===== src/rtl/mux4_rr_arbiter.sv =====
// -----------------------------------------------------------------------------
// mux4_rr_arbiter
//   Round-robin arbiter that owns the select lines of a shared 4:1 mux. Four
//   single-bit requesters compete; the winner gets a registered one-hot grant,
//   the mux select follows it, and only that requester's data bit reaches f.
//
// Ports
//   clk    rising-edge clock
//   rst_n  asynchronous active-low reset
//   req    request per requester (req[i] -> requester i)
//   d      data bit per requester (d[i] -> requester i)
//   gnt    registered one-hot grant, zero when idle
//   sel    registered mux select, index of the granted requester
//   busy   high while a grant is held
//   f      shared output: d[sel] when busy, else 0 (combinational)
//
// Parameters
//   HOLD_MAX  max consecutive grant cycles per requester (1..15)
//   CNT_W     hold counter width, 2**CNT_W > HOLD_MAX
//
// Build option
//   MUX_ARB_HOLD_LIMIT_EN  when defined, a grant is forcibly released after
//                          HOLD_MAX cycles; otherwise it is held as long as
//                          the owner keeps requesting.
// -----------------------------------------------------------------------------
module mux4_rr_arbiter #(
   parameter int HOLD_MAX = 8,
   parameter int CNT_W    = 4
) (
   input  logic       clk,
   input  logic       rst_n,
   input  logic [3:0] req,
   input  logic [3:0] d,
   output logic [3:0] gnt,
   output logic [1:0] sel,
   output logic       busy,
   output logic       f
);

   localparam logic ST_IDLE  = 1'b0;
   localparam logic ST_GRANT = 1'b1;

   if (HOLD_MAX < 1 || HOLD_MAX > 15 || (1 << CNT_W) <= HOLD_MAX) begin : g_cfg_err
      $error("mux4_rr_arbiter: HOLD_MAX must be 1..15 and fit in CNT_W bits");
   end

   logic       state;
   logic [1:0] ptr;
   logic       rel;      // current grant ends at this edge
   logic       ld;       // a new grant is issued at this edge
   logic [1:0] base;     // first index examined by the search
   logic [1:0] idx;
   logic       found;
   logic [1:0] win;

`ifdef MUX_ARB_HOLD_LIMIT_EN
   logic [CNT_W-1:0] cnt;
   logic             hold_hit;

   assign hold_hit = (cnt == CNT_W'(HOLD_MAX - 1));
   assign rel      = (state == ST_GRANT) && (!req[sel] || hold_hit);

   always_ff @(posedge clk or negedge rst_n) begin
      if (!rst_n)
         cnt <= '0;
      else if (ld)
         cnt <= '0;
      else if (state == ST_GRANT)
         cnt <= cnt + CNT_W'(1);
   end
`else
   assign rel = (state == ST_GRANT) && !req[sel];
`endif

   // On release the search restarts just past the outgoing owner, so the
   // owner itself is examined last (and can only re-win when alone).
   always_comb begin
      base  = rel ? sel + 2'd1 : ptr;
      found = 1'b0;
      win   = base;
      idx   = base;
      for (int i = 3; i >= 0; i--) begin
         idx = base + 2'(i);
         if (req[idx]) begin
            found = 1'b1;
            win   = idx;
         end
      end
   end

   assign ld = found && ((state == ST_IDLE) || rel);

   always_ff @(posedge clk or negedge rst_n) begin
      if (!rst_n) begin
         state <= ST_IDLE;
         gnt   <= 4'b0000;
         sel   <= 2'b00;
         ptr   <= 2'b00;
      end else begin
         if (rel)
            ptr <= sel + 2'd1;
         if (ld) begin
            state <= ST_GRANT;
            gnt   <= 4'b0001 << win;
            sel   <= win;
         end else if (rel) begin
            // nobody else waiting: go idle, sel keeps pointing at last owner
            state <= ST_IDLE;
            gnt   <= 4'b0000;
         end
      end
   end

   assign busy = (state == ST_GRANT);
   assign f    = busy & d[sel];

endmodule


===== config.mk =====
export PLATFORM = asap7
export DESIGN_NAME = mux4_rr_arbiter
export DESIGN_NICKNAME = d
export VERILOG_FILES = /design/src/rtl/mux4_rr_arbiter.sv
export SDC_FILE = /design/constraint.sdc
export NUM_CORES = 1
export LEC_CHECK = 0
export BUFFER_PORTS_ARGS = -buffer_cell BUFx2_ASAP7_75t_R
export CAP_MARGIN = 20
export CORE_MARGIN = 2
export CORE_UTILIZATION = 57
export CORNER = BC
export DETAILED_ROUTE_END_ITERATION = 16
export PLACE_DENSITY_LB_ADDON = 0.2
export SLEW_MARGIN = 20
export SYNTH_ARGS = -nofsm -noshare
export SYNTH_HDL_FRONTEND = slang
export SYNTH_SLANG_ARGS = --single-unit

===== constraint.sdc =====
# times in ps, capacitances in fF
create_clock -name clk -period 630 [get_ports clk]
set_clock_uncertainty 5 [all_clocks]
set_input_delay 31.5 -clock clk [delete_from_list [all_inputs] [get_ports clk]]
set_output_delay 31.5 -clock clk [all_outputs]
set_load 1 [all_outputs]

Word level (Yosys, flattened, before mapping)

Cells that the tools add are included.

$add $sub $neg: 4
Order comparisons: 5
Shift operators: 1
Muxes and demuxes: 25
Bitwise operators: 2
Reductions and logical operators: 5

Operator list:

| cell                | number |
|---|---|
| $lt 2x3->1 const B  | 5 |
| $bmux 1 s2          | 6 |
| $mux 1              | 12 |
| $mux 2              | 5 |
| $mux 4              | 2 |
| $add 2x1->2 const B | 2 |
| $add 2x2->2 const B | 2 |
| $shl 1x2->4 const A | 1 |
| $logic_and 1x1->1   | 2 |
| $reduce_bool 2->1   | 1 |
| $and 1x1->1         | 1 |
| $logic_not 1->1     | 1 |
| $logic_or 1x1->1    | 1 |
| $not 1->1           | 1 |

Bits in registers: 9
Bits of input ports: 10
Output and inout bits: 8
Logic and storage cells: 46

Depth between registers and ports, before layout

Gate-level depths: netlist of run 1.

Word-level depth: 14
Gate-level depth with buffers: 9

Worst setup path before layout of run 1

No wires, ideal clock.

Path kind: reg2reg
From: register sel[1]
To: register gnt[1]
Library setup time: 14.8 ps
Data arrival time: 203.7 ps
Slack: 406.5 ps
Stages on the path, launching flop included: 9
Buffers on the path: 1
Period minus slack after synthesis: 223.5 ps
Cell sequence: DFFASRHQNx1 > BUFx6f > NOR2x1 > OA211x2 > AO211x2 > OA211x2 > OAI21x1 > AND4x2 > AO32x2

Longest elaborated chain between the ends: 14
Elaborated cells on any way between the ends: 30

RTL lines:

| element                                          | line    | source |
|---|---|---|
| start, declared                                  | 35      | `output logic [1:0] sel,` |
| start signal, assigned                           | 105     | `sel <= win;` |
| $bmux 1 s2                                       | 72      | `assign rel = (state == ST_GRANT) && !req[sel];` |
| $mux 1 (not written as such)                     | 72      |  |
| $logic_not 1->1                                  | 72      |  |
| $logic_and 1x1->1                                | 72      |  |
| $mux 2                                           | n/a     |  |
| $add 2x2->2                                      | 83      | `idx = base + 2'(i);` |
| $bmux 1 s2                                       | 84      | `if (req[idx]) begin` |
| $mux 1 (not written as such)                     | 84      |  |
| $mux 2 or $mux 1 (tied branches) (4 in a row)    | 84      |  |
| $shl 1x2->4 or $logic_and 1x1->1 (tied branches) | 104, 91 |  |
| $mux 4 or $reduce_bool 2->1 (tied branches)      | n/a     |  |
| end signal, assigned                             | 104     | `gnt <= 4'b0001 << win;` |
| end, declared                                    | 34      | `output logic [3:0] gnt,` |

Several ways; a longest one is shown, not always the timed one. The select of a mux whose other input is x is not followed.
A chain may end at the register's enable or synchronous reset.

Final worst setup path of run 1

From: register sel[0]
To: register gnt[3]

The elaborated chain is that of the path after synthesis.

==> tab_implementation.tex, run 1 <==
\begin{tabular}{lr}
\hline
Metric & Value \\
\hline
\multicolumn{2}{l}{\textbf{Status}} \\
\quad Run status & finished, final reports clean \\
\multicolumn{2}{l}{\textbf{Timing}} \\
\quad Max Slew Vio Count & 0 \\
\quad TNS Setup & 0 ps \\
\quad Post-route worst setup slack & 379 ps \\
\quad Worst Max-Slew Pin Slew & approximately 63 ps \\
\quad Max-Slew Margin vs Limit & 0.802 \\
\quad Final Critical Period & around 250 ps \\
\quad Setup repair after global routing missed its margin & no \\
\quad Final setup violating endpoints & 0 \\
\quad Hold slack final & just under 6 ps \\
\quad Max Clock Freq & roughly 4000 MHz \\
\quad Number of hold-slack violations in the final timing report & 0 \\
\quad Final cycle utilization of the critical path & 0.398 \\
\multicolumn{2}{l}{\textbf{Floorplan}} \\
\quad Chip Width & 8.25 µm \\
\quad Total I/O pin count & 18 \\
\quad Core area & approximately 17 µm² \\
\quad Number of rows created at floorplan & 15 \\
\quad Overall die area & 68.0 µm² \\
\quad Initial Util & 0.610 \\
\quad Height of the die & roughly 8 µm \\
\multicolumn{2}{l}{\textbf{Drt}} \\
\quad M2 Routed Length & slightly below 80 µm \\
\quad Routed WL per cell & 1.62 µm \\
\quad DRT Pass-1 Iters & 3 \\
\quad M3 wire length & roughly 110 µm \\
\quad Number of vias per cell & approximately 6.1 \\
\quad Antenna-violating nets left & 0 \\
\quad DRC viols & 0 \\
\quad Iteration-0 DRC count of the detailed router & 51 \\
\quad Detailed-routed wire length on M4 & approximately 16 µm \\
\quad Final WL & about 220 µm \\
\quad Via total after detailed routing & around 830 \\
\multicolumn{2}{l}{\textbf{Clock network}} \\
\quad Root buf cell & BUFx2 \\
\quad \# clock sinks & 9 \\
\quad H-tree levels & 1 \\
\quad Hold Buf Count CTS & 1 \\
\quad Clock tree from TritonCTS & built \\
\quad Number of gates resized after cts & 0 \\
\quad Clock latency on the worst-skew pair & 29 ps \\
\quad Register clock-pin slew on the reported worst setup and hold paths & 15 ps \\
\quad CTS Buffer Depth & 2 \\
\quad Total clock buffers created by CTS & 3 \\
\quad Post-CTS Repair Setup Buffers & 0 \\
\multicolumn{2}{l}{\textbf{Placement}} \\
\quad Total placed cells including tap cells & about 130 \\
\quad Number of port buffers & 17 \\
\quad Half-perimeter wire length after placement & around 180 µm \\
\quad Placed instance area & between 10 and 15 µm² \\
\quad Routability Congestion & around 0.52 \\
\quad Post-placement worst setup slack & between 300 and 400 ps \\
\multicolumn{2}{l}{\textbf{Finish}} \\
\quad Number of antenna diodes & 0 \\
\quad Share of final-layout standard cells stronger than drive strength 1 & 0.443 \\
\quad Final cell count without fillers & about 140 \\
\quad Filler instances & 90 \\
\quad Area overhead of the layout relative to synthesis & 24.0\% \\
\quad Multi-input gate area in the final layout & 5.82 µm² \\
\quad Sequential cell area & approximately 3.4 µm² \\
\quad Summed area of non-filler cells in the final layout & around 13 µm² \\
\quad Layout net count & 117 \\
\multicolumn{2}{l}{\textbf{Worst hold path}} \\
\quad Hold Path Class & in -> async \\
\multicolumn{2}{l}{\textbf{Setup path}} \\
\quad Crit Path Max Fanout & 10 \\
\quad Reg-to-reg slack, setup & 379 ps \\
\quad Category of the most critical setup path & reg -> reg \\
\quad Data required time at the worst endpoint & about 640 ps \\
\quad Cell family contributing the most delay on the critical path & compound AO/OA/AOI/OAI gates \\
\quad Slowest library cell on the worst path & DFFASRHQNx1 \\
\quad Crit path from & sel[0]\$\_DFFE\_PN0P\_ \\
\quad Worst R2R Start & sel[0]\$\_DFFE\_PN0P\_ \\
\quad Critical path's largest stage delay & between 60 and 70 ps \\
\quad Critical path data arrival time & about 260 ps \\
\quad Reg2Reg Capture Point & gnt[3]\$\_DFFE\_PN0P\_ \\
\quad Type of element capturing the critical path & flop \\
\quad Worst R2R Path Depth & 7 \\
\quad Critical Path, Cell by Cell & NAND2x1 -> OA211x2 -> AOI21x1 -> OA21x2 -> AO21x1 -> AND4x2 -> AO32x2 \\
\quad CP bufs+invs & 0 \\
\quad Crit start category & flop \\
\multicolumn{2}{l}{\textbf{Power}} \\
\quad Pwr per Cell Area & roughly 14000 mW/mm² \\
\quad Worst ir drop on vdd & about 0.0033 V \\
\quad Static leakage & roughly 5.8 nW \\
\multicolumn{2}{l}{\textbf{Logic synthesis}} \\
\quad Post-Synthesis Cells & 79 \\
\quad Average size of a mapped cell & between 0.1 and 0.15 µm² \\
\quad Ys Warns & 1 \\
\quad Sequential element share of the synthesized area & 0.332 \\
\quad Synthesis-stage register bit count & 9 \\
\quad Synth Cell Area & about 10 µm² \\
\quad Yosys cell types & 27 \\
\multicolumn{2}{l}{\textbf{Global routing}} \\
\quad Maximum number of pins on one net before global-route repair & 11 \\
\quad First-pass GRT wire length & roughly 360 µm \\
\quad Overall routing resource usage & 0.0398 \\
\quad Number of global-route vias before repair & a little under 800 \\
\quad Final global-route overflow total & 0 \\
\multicolumn{2}{l}{\textbf{Flow run}} \\
\quad Max-cap violations & 0 \\
\hline
\end{tabular}
## sequential cells by signal, indices dropped and copies added, names as in the netlist
register  count
gnt           4
busy          1
ptr           2
sel           2
## through the flow
| stage | total power [mW] | util |
|---|---|---|
| after floorplan | 0.155 | - |
| after global placement | 0.166 | 0.735 |
| after detailed placement | 0.168 | 0.735 |
| after CTS | 0.185 | 0.757 |
| after global routing | 0.191 | 0.757 |
| final | 0.185 | 0.757 |
## logic make-up (layout without fill, tap and decap cells)
kind of cell,count (synthesis),after routing,synth area share
buf+inv,17,36,0.0979
xor+xnor,1,1,0.0156
other cells,1,9,0.00426
flops,9,9,0.332
simple gates,19,19,0.167
compound gates,32,32,0.383
## cell usage after synthesis, drive strengths merged
library cell,count,area (µm²)
NAND2,4,0.350
BUF,3,0.365
TIEHI,1,0.0437
OR2,1,0.0875
AND4,2,0.219
AOI221,1,0.204
AO211,2,0.467
AOI211,1,0.175
AOI22,1,0.146
NOR2,5,0.437
OR3,1,0.0875
OR4,1,0.102
AOI21,1,0.117
OA21,7,0.714
OAI21,3,0.350
AO22,1,0.131
XNOR2,1,0.160
INV,14,0.642
AO221,2,0.292
OA211,4,0.467
AO32,2,0.262
AO21,7,0.612
DFFASRHQN,9,3.41
AND2,5,0.437
## layout by cell type (no fill, tap or decap), drive strengths merged, types with 2 or more instances in the layout
master	instances
NOR2	5
DFFASRHQN	9
NAND2	4
BUF	22
AO221	2
AND4	2
INV	14
AND2	5
AO211	2
AO21	7
OA21	7
AO32	2
OAI21	3
TIEHI	9
OA211	4
## report_power, final
group	internal [mW]	total (mW)	switching, mW
sequential	0.0332	0.0435	0.0103
clock	0.00840	0.0165	0.00813
combinational	0.0615	0.125	0.0630
## area by class of cell
class,instances,share of cell area
Clock buffer,4,0.0229
Tap cell,30,0.0686
Tie cell,9,0.0309
Inverter,14,0.0503
Multi-Input combinational cell,52,0.457
Timing Repair Buffer,18,0.103
Sequential cell,9,0.268
## per-layer routing
metal	share of wire	GRT usage	vias up
M7	0	0	-
M6	0	0	0
M5	0.059	0.0178	0
M4	0.073	0.0175	17
M3	0.50	0.0793	46
M2	0.36	0.0788	449
M1	-	-	321
## worst reg2reg max path, stage by stage, from the launching register on
cell         delay (ps)
DFFASRHQNx1          67
NAND2x1              13
OA211x2              34
AOI21x1              18
OA21x2               26
AO21x1               16
AND4x2               33
AO32x2               23
## worst max-delay path by stage
stage | slack, ps | depth (start not counted) | end
final | 379 | 7 | gnt[3]$_DFFE_PN0P_
after global routing | 375 | 7 | gnt[1]$_DFFE_PN0P_
after CTS | 382 | 7 | gnt[3]$_DFFE_PN0P_
after detailed placement | 386 | 7 | gnt[3]$_DFFE_PN0P_
after global placement | 390 | 7 | gnt[3]$_DFFE_PN0P_
after floorplan | 406 | 8 | gnt[1]$_DFFE_PN0P_
(Power assumes the default switching activity.)
==> run 2, diff against run 1 <==
--- a/config.mk
+++ b/config.mk
@@ -8,7 +8,7 @@
 export BUFFER_PORTS_ARGS = -buffer_cell BUFx2_ASAP7_75t_R
 export CAP_MARGIN = 20
 export CORE_MARGIN = 2
-export CORE_UTILIZATION = 57
+export CORE_UTILIZATION = 53
 export CORNER = BC
 export DETAILED_ROUTE_END_ITERATION = 16
 export PLACE_DENSITY_LB_ADDON = 0.2
==> constraint.sdc (replaced) <==
# times in ps, capacitances in fF
create_clock -name clk -period 235 [get_ports clk]
set_clock_uncertainty 5 [all_clocks]
set_input_delay 11.75 -clock clk [delete_from_list [all_inputs] [get_ports clk]]
set_output_delay 11.75 -clock clk [all_outputs]
set_load 1 [all_outputs]
==> run 2 against run 1 <==
  * The run now ends with setup timing unresolved
  * Sequential cell count is the same
  * Critical path type unchanged
  * Combinational power grew to 3.0 times the previous value
  * Non-clock buffer count is 8 higher
  * Maximum frequency grew 6.2%
  * Sequential power up 150%
  * Total power rose to 2.9 times the previous value
  * Die area grew 3.8%
  * Utilization is 1.1 points higher
  * Register-to-register slack got worse by 380 ps
  * Routed wire length up 3.2%
==> tab_implementation.tex, run 2 (same netlist as run 1, synthesis figures left out) <==
\begin{tabular}{lr}
\hline
Metric & Value \\
\hline
\multicolumn{2}{l}{\textbf{Finish}} \\
\quad Register with the most flip-flops & gnt \\
\quad Sequential cell area & $\sim$3.4 µm² \\
\quad Layout net count & approximately 130 \\
\quad Share of final-layout standard cells stronger than drive strength 1 & 0.491 \\
\quad Leading cell type in the layout, fill and taps excluded & BUFx2 \\
\quad Summed area of non-filler cells in the final layout & 13.4 µm² \\
\quad Multi-input gate area in the final layout & slightly below 6 µm² \\
\quad Most frequent cells in the layout & 24 x BUFx2, 12 x INVx1, 9 x DFFASRHQNx1, 9 x TIEHIx1 \\
\quad Filler instances & between 90 and 100 \\
\quad Largest registers & gnt: 4 flops, ptr: 2 flops, sel: 2 flops \\
\quad Number of antenna diodes & 0 \\
\quad Flip-flop count of the largest register, all copies and words added & 4 \\
\quad Final cell count without fillers & about 140 \\
\quad Area overhead of the layout relative to synthesis & 30.6\% \\
\quad Util after Layout & 0.768 \\
\multicolumn{2}{l}{\textbf{Placement}} \\
\quad Routability Congestion & 0.505 \\
\quad Total placed cells including tap cells & roughly 130 \\
\quad Post-placement worst setup slack & between 0.5 and 0.6 ps \\
\quad Number of port buffers & 17 \\
\quad Placed instance area & roughly 13 µm² \\
\quad Half-perimeter wire length after placement & between 150 and 200 µm \\
\multicolumn{2}{l}{\textbf{Setup path}} \\
\quad Worst R2R Start & sel[0]\$\_DFFE\_PN0P\_ \\
\quad Critical path's largest stage delay & roughly 60 ps \\
\quad Type of element capturing the critical path & flop \\
\quad Critical path data arrival time & between 200 and 250 ps \\
\quad Crit Path Max Fanout & 7 \\
\quad Critical Path, Cell by Cell & NAND2x1 -> OA211x2 -> AO211x2 -> OA211x2 -> OAI21x1 -> AND4x2 -> AO32x2 \\
\quad Data required time at the worst endpoint & $\sim$250 ps \\
\quad Cell family contributing the most delay on the critical path & compound AO/OA/AOI/OAI gates \\
\quad Slowest library cell on the worst path & DFFASRHQNx1 \\
\quad Crit path from & sel[0]\$\_DFFE\_PN0P\_ \\
\quad Category of the most critical setup path & reg -> reg \\
\quad Crit start category & flop \\
\quad CP bufs+invs & 0 \\
\quad Most prevalent standard cell on the critical path & OA211x2 \\
\multicolumn{2}{l}{\textbf{Timing}} \\
\quad Max-Slew Margin vs Limit & 0.861 \\
\quad Setup repair after global routing missed its margin & yes \\
\quad Number of hold-slack violations in the final timing report & 0 \\
\quad TNS Setup & -1.46 ps \\
\quad Max Clock Freq & $\sim$4200 MHz \\
\quad Max Slew Vio Count & 0 \\
\quad Worst Max-Slew Pin Slew & between 40 and 50 ps \\
\quad Hold slack final & between 8 and 9 ps \\
\quad Final cycle utilization of the critical path & 1.00 \\
\quad Post-route worst setup slack & -0.943 ps \\
\quad Final setup violating endpoints & 2 \\
\quad Final Critical Period & 236 ps \\
\multicolumn{2}{l}{\textbf{Floorplan}} \\
\quad Core area & between 15 and 20 µm² \\
\quad Initial Util & 0.588 \\
\quad Number of rows created at floorplan & 15 \\
\quad Chip Width & between 8 and 9 µm \\
\quad Height of the die & 8.40 µm \\
\quad Total I/O pin count & 18 \\
\quad Overall die area & 70.6 µm² \\
\multicolumn{2}{l}{\textbf{Clock network}} \\
\quad \# clock sinks & 9 \\
\quad Clock latency on the worst-skew pair & roughly 30 ps \\
\quad H-tree levels & 1 \\
\quad CTS Buffer Depth & 2 \\
\quad Total clock buffers created by CTS & 3 \\
\quad Root buf cell & BUFx2 \\
\quad Register clock-pin slew on the reported worst setup and hold paths & around 15 ps \\
\quad Clock tree from TritonCTS & built \\
\multicolumn{2}{l}{\textbf{Power}} \\
\quad Combinational share of power & 0.715 \\
\quad Int Pwr & between 0.3 and 0.4 mW \\
\quad P\_sw & approximately 0.23 mW \\
\quad Clock group share of total power & 0.083 \\
\quad Worst ir drop on vdd & 0.0101 V \\
\quad Overall power & $\sim$0.53 mW \\
\quad Proportion of total power due to net switching & 0.425 \\
\quad Seq pwr share & 0.201 \\
\quad Static leakage & between 6 and 7 nW \\
\quad Pwr per Cell Area & a little under 40000 mW/mm² \\
\multicolumn{2}{l}{\textbf{Global routing}} \\
\quad Maximum number of pins on one net before global-route repair & 10 \\
\quad Number of global-route vias before repair & $\sim$830 \\
\quad Final global-route overflow total & 0 \\
\quad First-pass GRT wire length & $\sim$370 µm \\
\quad Overall routing resource usage & 0.0413 \\
\multicolumn{2}{l}{\textbf{Status}} \\
\quad Violated checks & setup timing \\
\quad Run status & finished, violations left \\
\multicolumn{2}{l}{\textbf{Flow run}} \\
\quad Max-cap violations & 0 \\
\multicolumn{2}{l}{\textbf{Drt}} \\
\quad Antenna-violating nets left & 0 \\
\quad Iteration-0 DRC count of the detailed router & 50 \\
\quad M3 wire length & between 100 and 150 µm \\
\quad DRC viols & 0 \\
\quad Detailed-routed wire length on M4 & between 20 and 25 µm \\
\quad Highest routed layer & M5 \\
\quad Routed WL per cell & $\sim$1.6 µm \\
\quad Via total after detailed routing & 871 \\
\quad Number of vias per cell & around 6.0 \\
\quad Final WL & around 230 µm \\
\quad DRT Pass-1 Iters & 3 \\
\quad M2 Routed Length & 76 µm \\
\multicolumn{2}{l}{\textbf{Worst hold path}} \\
\quad Hold Path Class & in -> async \\
\hline
\end{tabular}
[run 2: cell count changes in the layout (fill, tap and decap cells not counted), sizes merged]
cell / change
BUF: +8
[run 2: final cells by class]
class,count,area share
clock buffers,4,0.0217
flip-flops and latches,9,0.254
tie cells,9,0.0293
well taps,30,0.0651
repair buffers,26,0.148
inverters,14,0.0478
multi-input cells,52,0.434
[run 2: routing by layer]
metal / track usage / up-vias
M7: 0 / -
M6: 0 / 0
M5: 0.0257 / 0
M4: 0.0165 / 17
M3: 0.0780 / 70
M2: 0.0827 / 447
M1: - / 337
[run 2: worst paths after layout]
check | slack [ps] | end | cells after the start
min in group clk | 9 | busy$_DFFE_PN0P_ | 2
worst max register to register | -0.9 | gnt[1]$_DFFE_PN0P_ | 7
worst min-delay path | 8 | gnt[2]$_DFFE_PN0P_ | 4
worst min register to register | 42 | gnt[0]$_DFFE_PN0P_ | 2
worst max-delay path | -0.9 | gnt[1]$_DFFE_PN0P_ | 7
max in group asynchronous | 205 | sel[0]$_DFFE_PN0P_ | 4
[run 2: worst register-to-register path: stages, from the launching register on]
cell and delay (ps):
DFFASRHQNx1 58, NAND2x1 11, OA211x2 33, AO211x2 20
OA211x2 29, OAI21x1 12, AND4x2 32, AO32x2 23
[run 2: power by group through the flow]
| stage | clock (mW) | sequential [mW] | combinational (mW) |
|---|---|---|---|
| finish | 0.0445 | 0.107 | 0.381 |
| global route | 0.0471 | 0.108 | 0.397 |
| CTS | 0.0449 | 0.107 | 0.375 |
| detailed placement | 0 | 0.109 | 0.360 |
| global placement | 0 | 0.109 | 0.357 |
| floorplan | 0 | 0.101 | 0.315 |
[run 2: what timing repair did]
| item | in CTS | in global routing |
|---|---|---|
| pin swaps | 1 | 1 |
| resized for setup | 0 | 1 |
| hold endpoints to repair | 9 | 0 |
| setup endpoints to repair | 2 | 3 |
| cloned | 0 | 0 |
| hold buffers | 3 | 0 |
| setup buffers | 2 | 1 |
==> run 3, diff against run 2 <==
--- a/config.mk
+++ b/config.mk
@@ -5,14 +5,14 @@
 export SDC_FILE = /design/constraint.sdc
 export NUM_CORES = 1
 export LEC_CHECK = 0
+export ABC_AREA = 1
 export BUFFER_PORTS_ARGS = -buffer_cell BUFx2_ASAP7_75t_R
 export CAP_MARGIN = 20
 export CORE_MARGIN = 2
-export CORE_UTILIZATION = 53
+export CORE_UTILIZATION = 56
 export CORNER = BC
 export DETAILED_ROUTE_END_ITERATION = 16
 export PLACE_DENSITY_LB_ADDON = 0.2
-export SLEW_MARGIN = 20
 export SYNTH_ARGS = -nofsm -noshare
 export SYNTH_HDL_FRONTEND = slang
 export SYNTH_SLANG_ARGS = --single-unit
==> run 3 against run 2 <==
  * Final area is 46% higher
  * Register-to-register slack worse by 33 ps
  * Setup slack worse by 33 ps
  * Sequential cell count stayed put
  * The run still ends with setup timing unresolved
  * Die area is 17% higher
  * Highest routed layer unchanged
  * Routed wire length is 22% higher
  * Cell count is 48% higher
==> tab_implementation.tex, run 3 <==
\begin{tabular}{lr}
\hline
Metric & Value \\
\hline
\multicolumn{2}{l}{\textbf{Drt}} \\
\quad Iteration-0 DRC count of the detailed router & 21 \\
\quad Via total after detailed routing & about 1.2k \\
\quad Antenna-violating nets left & 0 \\
\quad Number of vias per cell & 5.47 \\
\quad Final WL & between 200 and 300 µm \\
\quad DRC viols & 0 \\
\quad DRT Pass-1 Iters & 2 \\
\quad Routed WL per cell & roughly 1.3 µm \\
\multicolumn{2}{l}{\textbf{Global routing}} \\
\quad Overall routing resource usage & 0.0459 \\
\quad Maximum number of pins on one net before global-route repair & 10 \\
\quad Final global-route overflow total & 0 \\
\quad Number of global-route vias before repair & approximately 1.1k \\
\quad First-pass GRT wire length & between 400 and 500 µm \\
\multicolumn{2}{l}{\textbf{Logic synthesis}} \\
\quad Share of the synthesized area in the top cell type & 0.235 \\
\quad Post-Synthesis Cells & about 130 \\
\quad Leading post-synthesis cells by cell area & DFFASRHQNx1 23\%, OAI21x1 18\%, NAND2x1 13\% \\
\quad Most frequently used flop master after synthesis & DFFASRHQNx1 \\
\quad Library cell occupying the most area in the post-synthesis netlist & DFFASRHQNx1 \\
\quad Yosys cell types & 23 \\
\quad Synth Cell Area & about 15 µm² \\
\quad Most common cell in the netlist & OAI21x1 \\
\quad Fraction of synthesis flops using an asynchronous set or reset pin & 1.00 \\
\quad Sequential element share of the synthesized area & 0.235 \\
\quad Commonest cells in the synthesized netlist & 22 x OAI21x1, 21 x NAND2x1, 17 x INVx1 \\
\quad Average size of a mapped cell & around 0.12 µm² \\
\quad Synthesis-stage register bit count & 9 \\
\quad Ys Warns & 1 \\
\multicolumn{2}{l}{\textbf{Timing}} \\
\quad Final setup violating endpoints & 6 \\
\quad Setup repair after global routing missed its margin & yes \\
\quad Post-route worst setup slack & -33.7 ps \\
\quad Max Slew Vio Count & 0 \\
\quad Max-Slew Margin vs Limit & 0.832 \\
\quad Max Clock Freq & approximately 3700 MHz \\
\quad Worst Max-Slew Pin Slew & between 50 and 60 ps \\
\quad Final Critical Period & about 270 ps \\
\quad Number of hold-slack violations in the final timing report & 0 \\
\quad Final cycle utilization of the critical path & 1.14 \\
\quad TNS Setup & -186 ps \\
\multicolumn{2}{l}{\textbf{Status}} \\
\quad Run status & finished, violations left \\
\quad Violated checks & setup timing \\
\multicolumn{2}{l}{\textbf{Clock network}} \\
\quad H-tree levels & 1 \\
\quad \# clock sinks & 9 \\
\quad Total clock buffers created by CTS & 3 \\
\quad CTS Buffer Depth & 2 \\
\quad Clock tree from TritonCTS & built \\
\quad Register clock-pin slew on the reported worst setup and hold paths & around 13 ps \\
\quad Root buf cell & BUFx2 \\
\quad Clock latency on the worst-skew pair & 28 ps \\
\multicolumn{2}{l}{\textbf{Floorplan}} \\
\quad Initial Util & 0.596 \\
\quad Total I/O pin count & 18 \\
\quad Number of rows created at floorplan & 18 \\
\quad Height of the die & between 9 and 10 µm \\
\quad Chip Width & $\sim$9 µm \\
\quad Core area & about 24 µm² \\
\quad Overall die area & between 80 and 90 µm² \\
\multicolumn{2}{l}{\textbf{Placement}} \\
\quad Number of port buffers & 17 \\
\quad Routability Congestion & between 0.5 and 0.6 \\
\quad Post-placement worst setup slack & -32.6 ps \\
\quad Placed instance area & around 19 µm² \\
\quad Half-perimeter wire length after placement & roughly 240 µm \\
\multicolumn{2}{l}{\textbf{Flow run}} \\
\quad Max-cap violations & 0 \\
\multicolumn{2}{l}{\textbf{Finish}} \\
\quad Leading cell type in the layout, fill and taps excluded & BUFx2 \\
\quad Flip-flop count of the largest register, all copies and words added & 4 \\
\quad Area overhead of the layout relative to synthesis & 34.8\% \\
\quad Layout net count & 188 \\
\quad Most frequent cells in the layout & 24 x BUFx2, 22 x OAI21x1, 20 x NAND2x1, 20 x BUFx3, 16 x INVx1 \\
\quad Largest registers & gnt: 4 flops, ptr: 2 flops, sel: 2 flops \\
\quad Summed area of non-filler cells in the final layout & 19.6 µm² \\
\quad Register with the most flip-flops & gnt \\
\quad Number of antenna diodes & 0 \\
\quad Sequential cell area & about 3.4 µm² \\
\quad Share of final-layout standard cells stronger than drive strength 1 & 0.424 \\
\quad Filler instances & roughly 140 \\
\quad Multi-input gate area in the final layout & about 9.5 µm² \\
\multicolumn{2}{l}{\textbf{Setup path}} \\
\quad Data required time at the worst endpoint & about 240 ps \\
\quad Category of the most critical setup path & reg -> reg \\
\quad Type of element capturing the critical path & flop \\
\quad Crit start category & flop \\
\quad Critical path data arrival time & around 280 ps \\
\quad Crit Path Max Fanout & 7 \\
\multicolumn{2}{l}{\textbf{Worst hold path}} \\
\quad Hold Path Class & in -> async \\
\hline
\end{tabular}
==> run 3: cell types whose count changed after synthesis, moves of 5 or more <==
cell,change
AO21x1,-6
AOI21x1,+10
INVx1,+5
NAND2x1,+17
NOR2x1,+7
OAI21x1,+19
==> run 3: logic make-up after synthesis <==
family,count (synthesis),synth area share
xor gates and xnor gates,2,0.0221
other,1,0.00301
AOI/OAI and AO/OA,40,0.313
and+or+nand+nor,46,0.313
DFF,9,0.235
buffers and inverters,27,0.114
==> run 3: worst max-delay path, cell delays in order, from the launching register on <==
cell and delay [ps]:
DFFASRHQNx1 52, BUFx6f 22, NOR2x2 9, INVx2 5, NAND2x1 9, AOI21x1 21
NAND2x1 17, OAI21x1 22, NOR2x1 13, OAI21x1 13, NAND2x1 12, AND2x4 15
NOR2x2 10, INVx2 9, NAND2x1 7, OAI21x1 9
==> run 3: worst paths after layout <==
| check | depth (start not counted) | to | from | slack, ps |
|---|---|---|---|---|
| max in group asynchronous | 4 | busy$_DFFE_PN0P_ | rst_n | 203 |
| min in group clk | 2 | busy$_DFFE_PN0P_ | req[0] | 13 |
| max | 15 | gnt[0]$_DFFE_PN0P_ | sel[1]$_DFFE_PN0P_ | -34 |
| max reg2reg | 15 | gnt[0]$_DFFE_PN0P_ | sel[1]$_DFFE_PN0P_ | -34 |
| min reg2reg | 1 | ptr[1]$_DFF_PN0_ | ptr[1]$_DFF_PN0_ | 44 |
| min | 4 | gnt[1]$_DFFE_PN0P_ | rst_n | 10 |
==> run 3: through the flow <==
step | std cells | utilization | hold WS [ps]
2_1_floorplan | 133 | - | -10.2
3_3_place_gp | 202 | 0.763 | 11.7
3_5_place_dp | 202 | 0.763 | 11.7
4_1_cts | 213 | 0.803 | 9.64
5_1_grt | 213 | 0.803 | 11.3
6_report | 213 | 0.803 | 10.1
==> run 3: repair_timing <==
action / in CTS / in global routing
resized for setup: 3 / 0
hold endpoints to repair: 9 / 0
setup buffers: 4 / 0
hold buffers: 3 / 0
pin swaps: 9 / 0
setup endpoints to repair: 6 / 6
==> run 3: area by class of cell <==
| class | instances | share of cell area |
|---|---|---|
| Timing Repair Buffer | 44 | 0.193 |
| Tie cell | 9 | 0.0201 |
| Inverter | 23 | 0.0595 |
| Multi-Input combinational cell | 88 | 0.484 |
| Sequential cell | 9 | 0.174 |
| Clock buffer | 4 | 0.0149 |
| Tap cell | 36 | 0.0536 |
==> run 3: per-layer routing <==
layer	wire length [µm]	global-route usage	part of all wire
M7	0	0	0
M6	0	0	0
M5	18	0.0201	0.065
M4	15	0.0102	0.054
M3	140	0.0946	0.51
M2	101	0.0969	0.37
Power of run 3 is left out: the tool's default activity adds up to more than one toggle a clock period on the data nets, which glitch-free logic cannot reach.
